[config.mk]
export PLATFORM = ihp-sg13g2
export DESIGN_NAME = if_id_elastic
export DESIGN_NICKNAME = d
export VERILOG_FILES = /design/src/rtl/if_id_elastic.sv
export SDC_FILE = /design/constraint.sdc
export NUM_CORES = 1
export LEC_CHECK = 0
export BUFFER_PORTS_ARGS = -buffer_cell sg13g2_buf_1
export CAP_MARGIN = 20
export CORE_ASPECT_RATIO = 1.5
export CORE_UTILIZATION = 55
export DETAILED_ROUTE_END_ITERATION = 10
export HOLD_SLACK_MARGIN = 0.12
export PLACE_DENSITY_LB_ADDON = 0.1
export SLEW_MARGIN = 20
export SYNTH_ARGS = -nofsm -noshare
export SYNTH_HDL_FRONTEND = slang
export SYNTH_SLANG_ARGS = --single-unit
export TNS_END_PERCENT = 5
[constraint.sdc]
create_clock -name clk -period 2.6 [get_ports clk]
set_clock_uncertainty 0.1 [all_clocks]
set_input_delay 0.78 -clock clk [delete_from_list [all_inputs] [get_ports clk]]
set_output_delay 0.78 -clock clk [all_outputs]
set_load 0.02 [all_outputs]
[src/rtl/if_id_elastic.sv]
// IF/ID pipeline register with valid/ready handshake, flush and an optional
// second (skid) entry that lets in_ready come straight from a flop.
module if_id_elastic #(
  parameter int                 PC_W      = 32,
  parameter int                 INSTR_W   = 32,
  parameter int                 SKID      = 1,
  parameter logic [INSTR_W-1:0] NOP_INSTR = '0
) (
  input  logic               clk,
  input  logic               reset,
  input  logic               flush,
  input  logic               in_valid,
  output logic               in_ready,
  input  logic [PC_W-1:0]    nextPC_IF,
  input  logic [INSTR_W-1:0] RD_IF,
  output logic               out_valid,
  input  logic               out_ready,
  output logic [PC_W-1:0]    nextPC_ID,
  output logic [INSTR_W-1:0] RD_ID,
  output logic [1:0]         occupancy
);

  localparam bit HAS_SKID = (SKID != 0);

  typedef enum logic [1:0] {
    EMPTY = 2'd0,
    ONE   = 2'd1,
    FULL2 = 2'd2
  } state_t;

  state_t             state_p1;
  logic               vld_p1;
  logic               rdy_p1;
  logic [PC_W-1:0]    main_pc_p1;
  logic [INSTR_W-1:0] main_instr_p1;
  logic [PC_W-1:0]    skid_pc_p0;
  logic [INSTR_W-1:0] skid_instr_p0;
  logic               in_fire;

  // Without the skid entry, ready must look through to the consumer.
  assign in_ready = HAS_SKID ? (rdy_p1 & ~reset)
                             : (~reset & (out_ready | ~vld_p1));
  assign in_fire  = in_valid & in_ready;

  // Stage p0 (skid) -> p1 (main, drives decode)
  always_ff @(posedge clk) begin
    if (reset || flush) begin
      state_p1      <= EMPTY;
      vld_p1        <= 1'b0;
      rdy_p1        <= 1'b1;
      main_pc_p1    <= '0;
      main_instr_p1 <= NOP_INSTR;
      skid_pc_p0    <= '0;
      skid_instr_p0 <= NOP_INSTR;
    end else begin
      case (state_p1)
        EMPTY: begin
          if (in_fire) begin
            state_p1      <= ONE;
            vld_p1        <= 1'b1;
            main_pc_p1    <= nextPC_IF;
            main_instr_p1 <= RD_IF;
          end
        end
        ONE: begin
          if (out_ready) begin
            if (in_fire) begin
              main_pc_p1    <= nextPC_IF;
              main_instr_p1 <= RD_IF;
            end else begin
              state_p1      <= EMPTY;
              vld_p1        <= 1'b0;
              main_pc_p1    <= '0;
              main_instr_p1 <= NOP_INSTR;
            end
          end else if (HAS_SKID && in_fire) begin
            state_p1      <= FULL2;
            rdy_p1        <= 1'b0;
            skid_pc_p0    <= nextPC_IF;
            skid_instr_p0 <= RD_IF;
          end
        end
        FULL2: begin
          if (out_ready) begin
            state_p1      <= ONE;
            rdy_p1        <= 1'b1;
            main_pc_p1    <= skid_pc_p0;
            main_instr_p1 <= skid_instr_p0;
          end
        end
        default: begin
          state_p1      <= EMPTY;
          vld_p1        <= 1'b0;
          rdy_p1        <= 1'b1;
          main_pc_p1    <= '0;
          main_instr_p1 <= NOP_INSTR;
        end
      endcase
    end
  end

  assign out_valid = vld_p1;
  assign nextPC_ID = main_pc_p1;
  assign RD_ID     = main_instr_p1;
  assign occupancy = state_p1;

endmodule

==> results of run 1 <==
cell usage in the layout, fill, tap and decap left out, types with 16 or more instances in the layout:
master    count
buf_1       230
dfrbpq_1    132
tiehi       132
inv_1        70
o21ai_1      68
nand2_1      66
a21oi_1      66
a22oi_1      65
a221oi_1     65
nand2b_1     65
buf_8        33
buf_16       16
worst min-delay path: stages, from the launching register on:
cell      delay (ns)
dfrbpq_1        0.18
nand2b_1        0.04
a21oi_1         0.05
flip-flops by register name, summed over array words and instances, names as in the netlist:
signal	cells
occupancy	2
RD_ID	32
skid_pc_p0	32
out_valid	1
rdy_p1	1
skid_instr_p0	32
nextPC_ID	32
layout make-up:
type	count	area [um2]
Timing Repair Buffer	236	1724
Sequential cell	132	6467
Clock inverter	4	21.77
Fill cell	943	5391
Clock buffer	49	1504
Inverter	66	359.3
Multi-Input combinational cell	412	4108
Tie cell	132	958.0
where the power goes:
| group | switching [uW] | total, uW | internal, uW |
|---|---|---|---|
| Combinational | 180 | 265 | 84.9 |
| Clock | 736 | 2560 | 1820 |
| Sequential | 22.1 | 2830 | 2800 |
| Total | 938 | 5650 | 4710 |
worst paths after layout:
kind / startpoint / endpoint / slack [ns] / cells past startpoint
worst max register to register: occupancy[1] / RD_ID[5] / 0.85 / 7
worst min register to register: skid_pc_p0[14] / skid_pc_p0[14] / 0.20 / 2
worst min-delay path: skid_pc_p0[14] / skid_pc_p0[14] / 0.20 / 2
worst max-delay path: reset / RD_ID[5] / 0.56 / 8
layer usage:
metal   global-route usage  share of wire  routed length (um)  vias to the layer above
Metal5                   0         0.0014                  37                        -
Metal4            0.003349          0.048                1233                        9
Metal3              0.1623           0.42               10880                      210
Metal2              0.2796           0.53               13650                     2770
Metal1                   -              -                   -                     3105
through the flow:
step	worst slack [ns]	hold WS (ns)	power (uW)
floorplan	0.7831	0.1831	3003
global placement	0.3538	0.1917	3096
detailed placement	0.2618	0.1967	3106
CTS	0.5978	0.2044	5663
global route	0.4773	0.2202	5803
finish	0.5637	0.2014	5652
logic make-up after synthesis:
group | after synthesis | synth area share
buf+inv | 135 | 0.09019
compound gates | 264 | 0.2463
mux | 1 | 0.001560
simple gates | 147 | 0.1052
flops | 132 | 0.5561
other cells | 1 | 0.0006242
==> metrics.md, run 1 <==
| Metric | Value |
|---|---|
| Status | finished with violations |
| Failing checks | max-fanout violations |
| Die ar. | 32,760 um2 |
| Worst path required time | 2.70 ns |
| # resized after CTS | 0 |
| Largest net degree at the start of global routing | 17 |
| Worst Setup Start Kind | input port |
| Total GRT Usage | 0.1077 |
| Commonest cells in the netlist | dfrbpq_1, o21ai_1, a21oi_1, inv_1, nand2_1 |
| Slew Limit Fails | 0 |
| Post-CTS Setup Inserts | 0 |
| Seq/Total Area, Yosys | 0.5561 |
| Static Leakage | 0.4198 uW |
| First-pass GRT wire length | 40.95 mm |
| Input/output buffers | 136 |
| Worst-path maximum fanout | 8 |
| Delay-heaviest family, CP | buffers and inverters |
| Max Cap Viol | 0 |
| Worst slew pin tran | 0.3324 ns |
| Die Ht | 213.1 um |
| Synth-to-Final Area Change | 30.19% |
| Syn Area/Cell | 17.10 um2 |
| Warnings from Yosys | 1 |
| Worst vdd ir | 0.007643 V |
| Core area | 20,530 um2 |
| Largest area contributor in the netlist | dfrbpq_1 |
| WL/cell | 25.02 um |
| Final hold violations | 0 |
| Final setup viols | 0 |
| Worst-Skew Late Latency | 0.36 ns |
| DR pass1 iterations | 5 |
| Max_slew headroom | 0.8674 |
| Yosys top cell area share | 0.5561 |
| Nets | 1,098 |
| Setup TNS | 0 ns |
| Initial antenna violation count | 0 |
| Clock sink count | 132 |
| Count of cell types in the netlist | 21 |
| Crit path DAT | 2.14 ns |
| Root buffer cell | buf_8 |
| Slowest CP cell | nand3b_1 |
| Dpl hpwl | 19.89 mm |
| Post-synth top flop | dfrbpq_1 |
| Fin crit period | 2.036 ns |
| Antenna cells | 0 |
| Hold-fix buffers, CTS | 0 |
| Synthesis-stage register bit count | 132 |
| CTS Buf Count | 49 |
| CTS tree | built |
| Worst-path clk slew | 0.02 ns |
| PwrDens | 373.3 nW/um2 |
| Site Rows | 46 |
| Final WL | 25.80 mm |
| Kind of end point of the critical path | register |
| Clock Tree Buf Depth | 3 |
| 1st-iter DRT viols | 440 |
| I/O pins | 137 |
| Vias in the first global route | 6,232 |
| Fmax | 491.1 MHz |
| Peak per-stage delay on the critical path | 0.31 ns |
| Cells after Synth | 680 |
| Routed via count | 6,094 |
| Critical path, cell by cell | buf_1, nand3b_1, a21oi_1, buf_2, buf_2, buf_1, a22oi_1, a221oi_1 |
| Routability cong. | 0.5352 |
| Most common cell in the netlist | dfrbpq_1 |
| DRT antenna net count | 0 |
| Placed cell areas | 13,620 um2 |
| Die Wd | 153.7 um |
| Final period util | 0.7832 |
| Total grt overflow | 0 |
| Top cells by area, synth | dfrbpq_1, a221oi_1, a22oi_1 |
| Bufs and invs on worst path | 4 |
| Share of layout cells above drive strength 1 | 0.05432 |
| Max-fanout violation count | 1 |
| DRC viols | 0 |
| RSZ-0062 raised after global routing | false |
| Final Util | 0.7375 |
| Fin cells | 1,031 |
| Dpl cells | 978 |
| Worst Hold Class | register to register |
| Initial Util | 0.5665 |
| Via density | 5.911 |
| H-tree Lvls | 5 |
| Tapcells | 0 |
| Syn Std Cell Area | 11,630 um2 |
| Finished Cell Area | 15,140 um2 |
| Crit path kind | input port to register |
Power figures use the tool's default switching activity.
==> run 2, diff against run 1 <==
--- a/config.mk
+++ b/config.mk
@@ -5,10 +5,11 @@
 export SDC_FILE = /design/constraint.sdc
 export NUM_CORES = 1
 export LEC_CHECK = 0
+export ABC_AREA = 1
 export BUFFER_PORTS_ARGS = -buffer_cell sg13g2_buf_1
 export CAP_MARGIN = 20
 export CORE_ASPECT_RATIO = 1.5
-export CORE_UTILIZATION = 55
+export CORE_UTILIZATION = 50
 export DETAILED_ROUTE_END_ITERATION = 10
 export HOLD_SLACK_MARGIN = 0.12
 export PLACE_DENSITY_LB_ADDON = 0.1
==> constraint.sdc (replaced) <==
create_clock -name clk -period 1.83 [get_ports clk]
set_clock_uncertainty 0.1 [all_clocks]
set_input_delay 0.549 -clock clk [delete_from_list [all_inputs] [get_ports clk]]
set_output_delay 0.549 -clock clk [all_outputs]
set_load 0.02 [all_outputs]
==> metrics.md, run 2 <==
| Metric | Value |
|---|---|
| Status | finished with violations (unchanged) |
| Failing checks | max-fanout violations (unchanged) |
| Peak per-stage delay on the critical path | 0.12 ns (was 0.31 ns) |
| Finished Cell Area | 15,420 um2 (was 15,140 um2) |
| Top cells by area, synth | dfrbpq_1, a21oi_1, nand2_1 (was dfrbpq_1, a221oi_1, a22oi_1) |
| Switch share | 0.1674 (was 0.1659) |
| Total Power | 8118 uW (was 5652 uW) |
| Syn Area/Cell | 16.09 um2 (was 17.10 um2) |
| Final setup margin | 0.2952 ns (was 0.5637 ns) |
| Worst Hold Class | register to register (unchanged) |
| Combinational Power Share | 0.057 (was 0.047) |
| Syn Std Cell Area | 11,880 um2 (was 11,630 um2) |
| RSZ-0062 raised after global routing | false (unchanged) |
| WL Metal2 | 12.81 mm (was 13.65 mm) |
| Seq pwr share | 0.494 (was 0.500) |
| Core area | 23,200 um2 (was 20,530 um2) |
| Vias in the first global route | 5,985 (was 6,232) |
| Dpl hpwl | 17.92 mm (was 19.89 mm) |
| DR pass1 iterations | 4 (was 5) |
| Kind of end point of the critical path | output port (was register) |
| DRT antenna net count | 0 (unchanged) |
| Bufs and invs on worst path | 4 (unchanged) |
| Largest area contributor in the netlist | dfrbpq_1 (unchanged) |
| Worst slew pin tran | 0.4393 ns (was 0.3324 ns) |
| Initial Util | 0.5118 (was 0.5665) |
| Clock power frac | 0.449 (was 0.453) |
| Warnings from Yosys | 1 (unchanged) |
| Die ar. | 35,980 um2 (was 32,760 um2) |
| Post-synth top flop | dfrbpq_1 (unchanged) |
| Crit path top cell by count | buf_1 |
| Slowest CP cell | buf_1 (was nand3b_1) |
| Worst vdd ir | 0.01078 V (was 0.007643 V) |
| Die Wd | 160.8 um (was 153.7 um) |
| Tapcells | 0 (unchanged) |
| Total grt overflow | 0 (unchanged) |
| Root buffer cell | buf_8 (unchanged) |
| Routability cong. | 0.5118 (was 0.5352) |
| Yosys top cell area share | 0.5445 (was 0.5561) |
| Metal4 wire len | 329 um (was 1.233 mm) |
| Clock Tree Buf Depth | 3 (unchanged) |
| Most common cell after layout, fill and taps aside | buf_1 (unchanged) |
| 1st-iter DRT viols | 250 (was 440) |
| Die Ht | 223.7 um (was 213.1 um) |
| Placed cell areas | 13,890 um2 (was 13,620 um2) |
| CTS Buf Count | 49 (unchanged) |
| Slew Limit Fails | 0 (unchanged) |
| Hold-fix buffers, CTS | 0 (unchanged) |
| Cells after Synth | 738 (was 680) |
| PwrDens | 526.6 nW/um2 (was 373.3 nW/um2) |
| Nets | 1,169 (was 1,098) |
| Worst Setup Start Kind | input port (unchanged) |
| Final setup viols | 0 (unchanged) |
| Max Cap Viol | 0 (unchanged) |
| Final hold violations | 0 (unchanged) |
| Via density | 5.179 (was 5.911) |
| CTS tree | built (unchanged) |
| # resized after CTS | 0 (unchanged) |
| Final period util | 0.8387 |
| Crit path kind | input port to output port (was input port to register) |
| Max_slew headroom | 0.8248 (was 0.8674) |
| Antenna cells | 0 (unchanged) |
| Max-fanout violation count | 1 (unchanged) |
| Site Rows | 49 (was 46) |
| Fmax | 651.6 MHz |
| Critical path, cell by cell | buf_1, inv_2, nand2_1, inv_1, buf_1 (was buf_1, nand3b_1, a21oi_1, buf_2, buf_2, buf_1, a22oi_1, a221oi_1) |
| Most common cell in the netlist | a21oi_1 (was dfrbpq_1) |
| Seq/Total Area, Yosys | 0.5445 (was 0.5561) |
| Static Leakage | 0.5689 uW (was 0.4198 uW) |
| Worst path required time | 1.18 ns (was 2.70 ns) |
| Worst-path clk slew | 0.02 ns (about the same) |
| DR WL Metal3 | 10.18 mm (was 10.88 mm) |
| Share of layout cells above drive strength 1 | 0.08258 (was 0.05432) |
| Crit path DAT | 0.89 ns (was 2.14 ns) |
| Count of cell types in the netlist | 21 (unchanged) |
| Clock sink count | 132 (unchanged) |
| Synth-to-Final Area Change | 29.81% (was 30.19%) |
| WL/cell | 21.16 um (was 25.02 um) |
| Commonest cells in the netlist | a21oi_1, nand2_1, dfrbpq_1 (was dfrbpq_1, o21ai_1, a21oi_1, inv_1, nand2_1) |
| Worst slack, placed | -0.08073 ns (was 0.2618 ns) |
| Switching pwr | 1359 uW (was 937.8 uW) |
| First-pass GRT wire length | 37.96 mm (was 40.95 mm) |
| Fin crit period | 1.535 ns |
| Initial antenna violation count | 0 (unchanged) |
| Routed via count | 5,707 (was 6,094) |
| Total GRT Usage | 0.08954 (was 0.1077) |
| I/O pins | 137 (unchanged) |
| Final WL | 23.32 mm (was 25.80 mm) |
| Synthesis-stage register bit count | 132 (unchanged) |
| DRC viols | 0 (unchanged) |
| Worst-Skew Late Latency | 0.37 ns (was 0.36 ns) |
| H-tree Lvls | 5 (unchanged) |
| Internal power | 6759 uW (was 4713 uW) |
| Delay-heaviest family, CP | buffers and inverters (unchanged) |
| Input/output buffers | 136 (unchanged) |
| Worst-path maximum fanout | 2 (was 8) |
| Most frequent cells in the layout | buf_1, a21oi_1, nand2_1 (was buf_1, dfrbpq_1, tiehi) |
| Largest net degree at the start of global routing | 17 (unchanged) |
| Post-CTS Setup Inserts | 0 (unchanged) |
run 2: changes by cell type in the layout (fill, tap and decap cells not counted), moves of 3 or more:
| cell | change |
|---|---|
| a21oi_1 | +131 |
| a221oi_1 | -65 |
| a22oi_1 | -65 |
| buf_1 | -26 |
| buf_2 | +11 |
| buf_4 | +4 |
| buf_8 | +12 |
| inv_2 | +3 |
| nand2_1 | +68 |
| nand2_2 | +3 |
| nand3_1 | +3 |
| nor2b_1 | -6 |
| o21ai_1 | -3 |
run 2: final timing paths:
path / start / end / slack (ns) / depth (start not counted)
max reg2reg: occupancy[0] / skid_instr_p0[3] / 0.49 / 7
max: reset / in_ready / 0.30 / 5
min reg2reg: skid_pc_p0[24] / skid_pc_p0[24] / 0.18 / 2
min: skid_pc_p0[24] / skid_pc_p0[24] / 0.18 / 2
run 2: power groups by stage:
stage          Combinational [uW]  Clock, uW  Sequential [uW]
6_report                      464       3640             4010
5_1_grt                       527       3840             4010
4_1_cts                       463       3690             4010
3_5_place_dp                  458          0             4040
3_3_place_gp                  455          0             4040
2_1_floorplan                 313          0             4070
run 2: tightest hold or removal path, cell delays in order, from the launching register on:
cell      delay, ns
dfrbpq_1       0.17
inv_1          0.03
a21oi_1        0.05
run 2: cell families after synthesis:
family,count (synthesis),synth area share
buf+inv,128,0.1099
compound gates,262,0.2002
flops,132,0.5445
other cells,1,0.0006112
simple gates,215,0.1448
run 2: layout make-up:
cell class	count	area [um2]
Clock inverter	4	21.77
Fill cell	1235	7789
Tie cell	132	958.0
Clock buffer	49	1504
Sequential cell	132	6467
Multi-Input combinational cell	477	4097
Timing Repair Buffer	237	1976
Inverter	71	391.9
run 2: metrics by stage:
stage / hold WS (ns) / util / TNS (ns) / std cells
CTS: 0.1853 / 0.6643 / 0 / 1102
global route: 0.1976 / 0.6643 / 0 / 1102
floorplan: 0.1661 / - / 0 / 869
finish: 0.1838 / 0.6643 / 0 / 1102
global placement: 0.1751 / 0.5982 / 0 / 1048
detailed placement: 0.1783 / 0.5986 / -1.629 / 1049
run 2: metal layers:
metal	vias up	share of wire	GRT usage
Metal3	63	0.44	0.1393
Metal2	2538	0.55	0.2284
Metal4	0	0.014	0
Metal5	-	0	0
Metal1	3106	-	-
==> run 3, diff against run 2 <==
--- a/config.mk
+++ b/config.mk
@@ -5,11 +5,11 @@
 export SDC_FILE = /design/constraint.sdc
 export NUM_CORES = 1
 export LEC_CHECK = 0
-export ABC_AREA = 1
+export ABC_AREA = 0
 export BUFFER_PORTS_ARGS = -buffer_cell sg13g2_buf_1
 export CAP_MARGIN = 20
 export CORE_ASPECT_RATIO = 1.5
-export CORE_UTILIZATION = 50
+export CORE_UTILIZATION = 55
 export DETAILED_ROUTE_END_ITERATION = 10
 export HOLD_SLACK_MARGIN = 0.12
 export PLACE_DENSITY_LB_ADDON = 0.1
==> constraint.sdc (replaced) <==
create_clock -name clk -period 1.6 [get_ports clk]
set_clock_uncertainty 0.1 [all_clocks]
set_input_delay 0.48 -clock clk [delete_from_list [all_inputs] [get_ports clk]]
set_output_delay 0.48 -clock clk [all_outputs]
set_load 0.02 [all_outputs]
==> metrics.md, run 3 (synthesis results as in run 1) <==
| Metric | Value |
|---|---|
| Status | finished with violations (unchanged) |
| Failing checks | max-fanout violations (unchanged) |
| First-pass GRT wire length | 40.33 mm (was 37.96 mm) |
| 1st-iter DRT viols | 375 (was 250) |
| RSZ-0062 raised after global routing | false (unchanged) |
| Worst Setup Start Kind | input port (unchanged) |
| Initial Util | 0.5665 (was 0.5118) |
| Hold path cells | 3 (was 2) |
| Root buffer cell | buf_8 (unchanged) |
| Core area | 20,530 um2 (was 23,200 um2) |
| Initial antenna violation count | 0 (unchanged) |
| Worst Hold Class | input port to register (was register to register) |
| Worst-path maximum fanout | 3 (was 2) |
| Largest net degree at the start of global routing | 17 (unchanged) |
| DR WL Metal3 | 10.90 mm (was 10.18 mm) |
| Input/output buffers | 136 (unchanged) |
| Kind of end point of the critical path | output port (unchanged) |
| R2r setup slk | 0.14 ns (was 0.49 ns) |
| CTS tree | built (unchanged) |
| Fmax | 682.7 MHz |
| Routed via count | 6,094 (was 5,707) |
| Via density | 5.820 (was 5.179) |
| DRC viols | 0 (unchanged) |
| Max-fanout violation count | 1 (unchanged) |
| Total GRT Usage | 0.1070 (was 0.08954) |
| Fin crit period | 1.465 ns |
| Worst slew pin tran | 0.2108 ns (was 0.4393 ns) |
| Layout filler cell count | 892 (was 1,235) |
| Nets | 1,114 (was 1,169) |
| Worst slack, placed | -0.1473 ns (was -0.08073 ns) |
| Slew Limit Fails | 0 (unchanged) |
| Worst path required time | 1.02 ns (was 1.18 ns) |
| Tapcells | 0 (unchanged) |
| Antenna cells | 0 (unchanged) |
| Clock sink count | 132 (unchanged) |
| Share of layout cells above drive strength 1 | 0.09074 (was 0.08258) |
| Worst hold start | nextPC_IF[25] (was skid_pc_p0[24]) |
| Die Ht | 213.1 um (was 223.7 um) |
| Worst vdd ir | 0.01144 V (was 0.01078 V) |
| Die ar. | 32,760 um2 (was 35,980 um2) |
| Worst Reg2Reg Path Length in Cells | 7 (unchanged) |
| Final WL | 26.04 mm (was 23.32 mm) |
| DRT antenna net count | 0 (unchanged) |
| Worst-Skew Late Latency | 0.36 ns (was 0.37 ns) |
| Worst-path clk slew | 0.02 ns (about the same) |
| Most common cell after layout, fill and taps aside | buf_1 (unchanged) |
| Static Leakage | 0.4129 uW (was 0.5689 uW) |
| Crit path kind | input port to output port (unchanged) |
| Metal4 wire len | 1.096 mm (was 329 um) |
| Final period util | 0.9155 |
| Synth-to-Final Area Change | 33.56% (was 29.81%) |
| Dpl hpwl | 19.97 mm (was 17.92 mm) |
| Crit Reg-Reg Startpoint | occupancy[0] (unchanged) |
| Crit path DAT | 0.88 ns (was 0.89 ns) |
| WL Metal2 | 14.01 mm (was 12.81 mm) |
| Site Rows | 46 (was 49) |
| Max Cap Viol | 0 (unchanged) |
| H-tree Lvls | 5 (unchanged) |
| CTS Buf Count | 49 (unchanged) |
| DR pass1 iterations | 4 (unchanged) |
| Vias in the first global route | 6,129 (was 5,985) |
| Fin cells | 1,047 (was 1,102) |
| Clock Tree Buf Depth | 3 (unchanged) |
| Total grt overflow | 0 (unchanged) |
| Most frequent cells in the layout | buf_1, dfrbpq_1, tiehi (was buf_1, a21oi_1, nand2_1) |
| I/O pins | 137 (unchanged) |
| Hold Crit Endpoint | skid_pc_p0[25] (was skid_pc_p0[24]) |
| Die Wd | 153.7 um (was 160.8 um) |
| Worst r2r dst | RD_ID[31] (was skid_instr_p0[3]) |
| Setup TNS | 0 ns (unchanged) |
| Routability cong. | 0.5357 (was 0.5118) |
| WL/cell | 24.87 um (was 21.16 um) |
| Dpl cells | 994 (was 1,049) |
| PwrDens | 593.0 nW/um2 (was 526.6 nW/um2) |
| Final Util | 0.7565 (was 0.6643) |
| Final hold violations | 0 (unchanged) |
| Top layer reached by signal wires | Metal5 (was Metal4) |
| Max_slew headroom | 0.9159 (was 0.8248) |
| Final setup margin | 0.1353 ns (was 0.2952 ns) |
| Final setup viols | 0 (unchanged) |
| Post-CTS Setup Inserts | 0 (unchanged) |
| CP Launch Point | reset (unchanged) |
run 3: cell types whose count changed in the layout (fill, tap and decap cells not counted), sizes merged, moves of 5 or more:
cell,previous run,this run
a21oi,197,66
a221oi,0,65
a22oi,0,65
buf,286,301
inv,75,70
nand2,137,66
nor2b,1,6
run 3: per-layer routing:
metal   track usage  vias up
Metal2       0.2792     2771
Metal1            -     3126
Metal3       0.1607      195
Metal4     0.002372        2
Metal5            0        -
run 3: how the worst max path moves through the flow:
stage / endpoint / slack, ns
4_1_cts: RD_ID[24] / 0.09
3_3_place_gp: RD_ID[9] / -0.03
2_1_floorplan: RD_ID[0] / 0.17
5_1_grt: RD_ID[31] / 0.03
6_report: in_ready / 0.14
3_5_place_dp: nextPC_ID[22] / -0.15
run 3: critical path, cell delays in order:
cell,delay (ns)
buf_1,0.07
buf_1,0.09
nor2b_1,0.08
buf_1,0.16
run 3: power breakdown:
part / switching (uW) / internal, uW / total (uW)
clock: 1200 / 2960 / 4160
sequential: 36.1 / 4560 / 4590
combinational: 296 / 159 / 455
total: 1530 / 7680 / 9210
run 3: area by class of cell:
class	instances	area, um2	share of cell area
Clock buffer	49	1504	0.09683
Clock inverter	4	21.77	0.001402
Inverter	66	359.3	0.02313
Multi-Input combinational cell	412	4111	0.2647
Sequential cell	132	6467	0.4163
Tie cell	132	958.0	0.06167
Timing Repair Buffer	252	2112	0.1360
run 3: through the flow:
step	hold WS (ns)	power (uW)	instance area, um2
after floorplan	0.1831	4879	12580
final	0.1959	9211	15530
after CTS	0.1607	9239	15530
after global routing	0.1577	9471	15530
after global placement	0.1888	5054	14000
after detailed placement	0.1964	5070	14000
run 3: repair_timing:
action,in CTS,in global routing
endpoints found under the setup margin,0,24
gates resized for setup,0,1
hold buffers,0,0
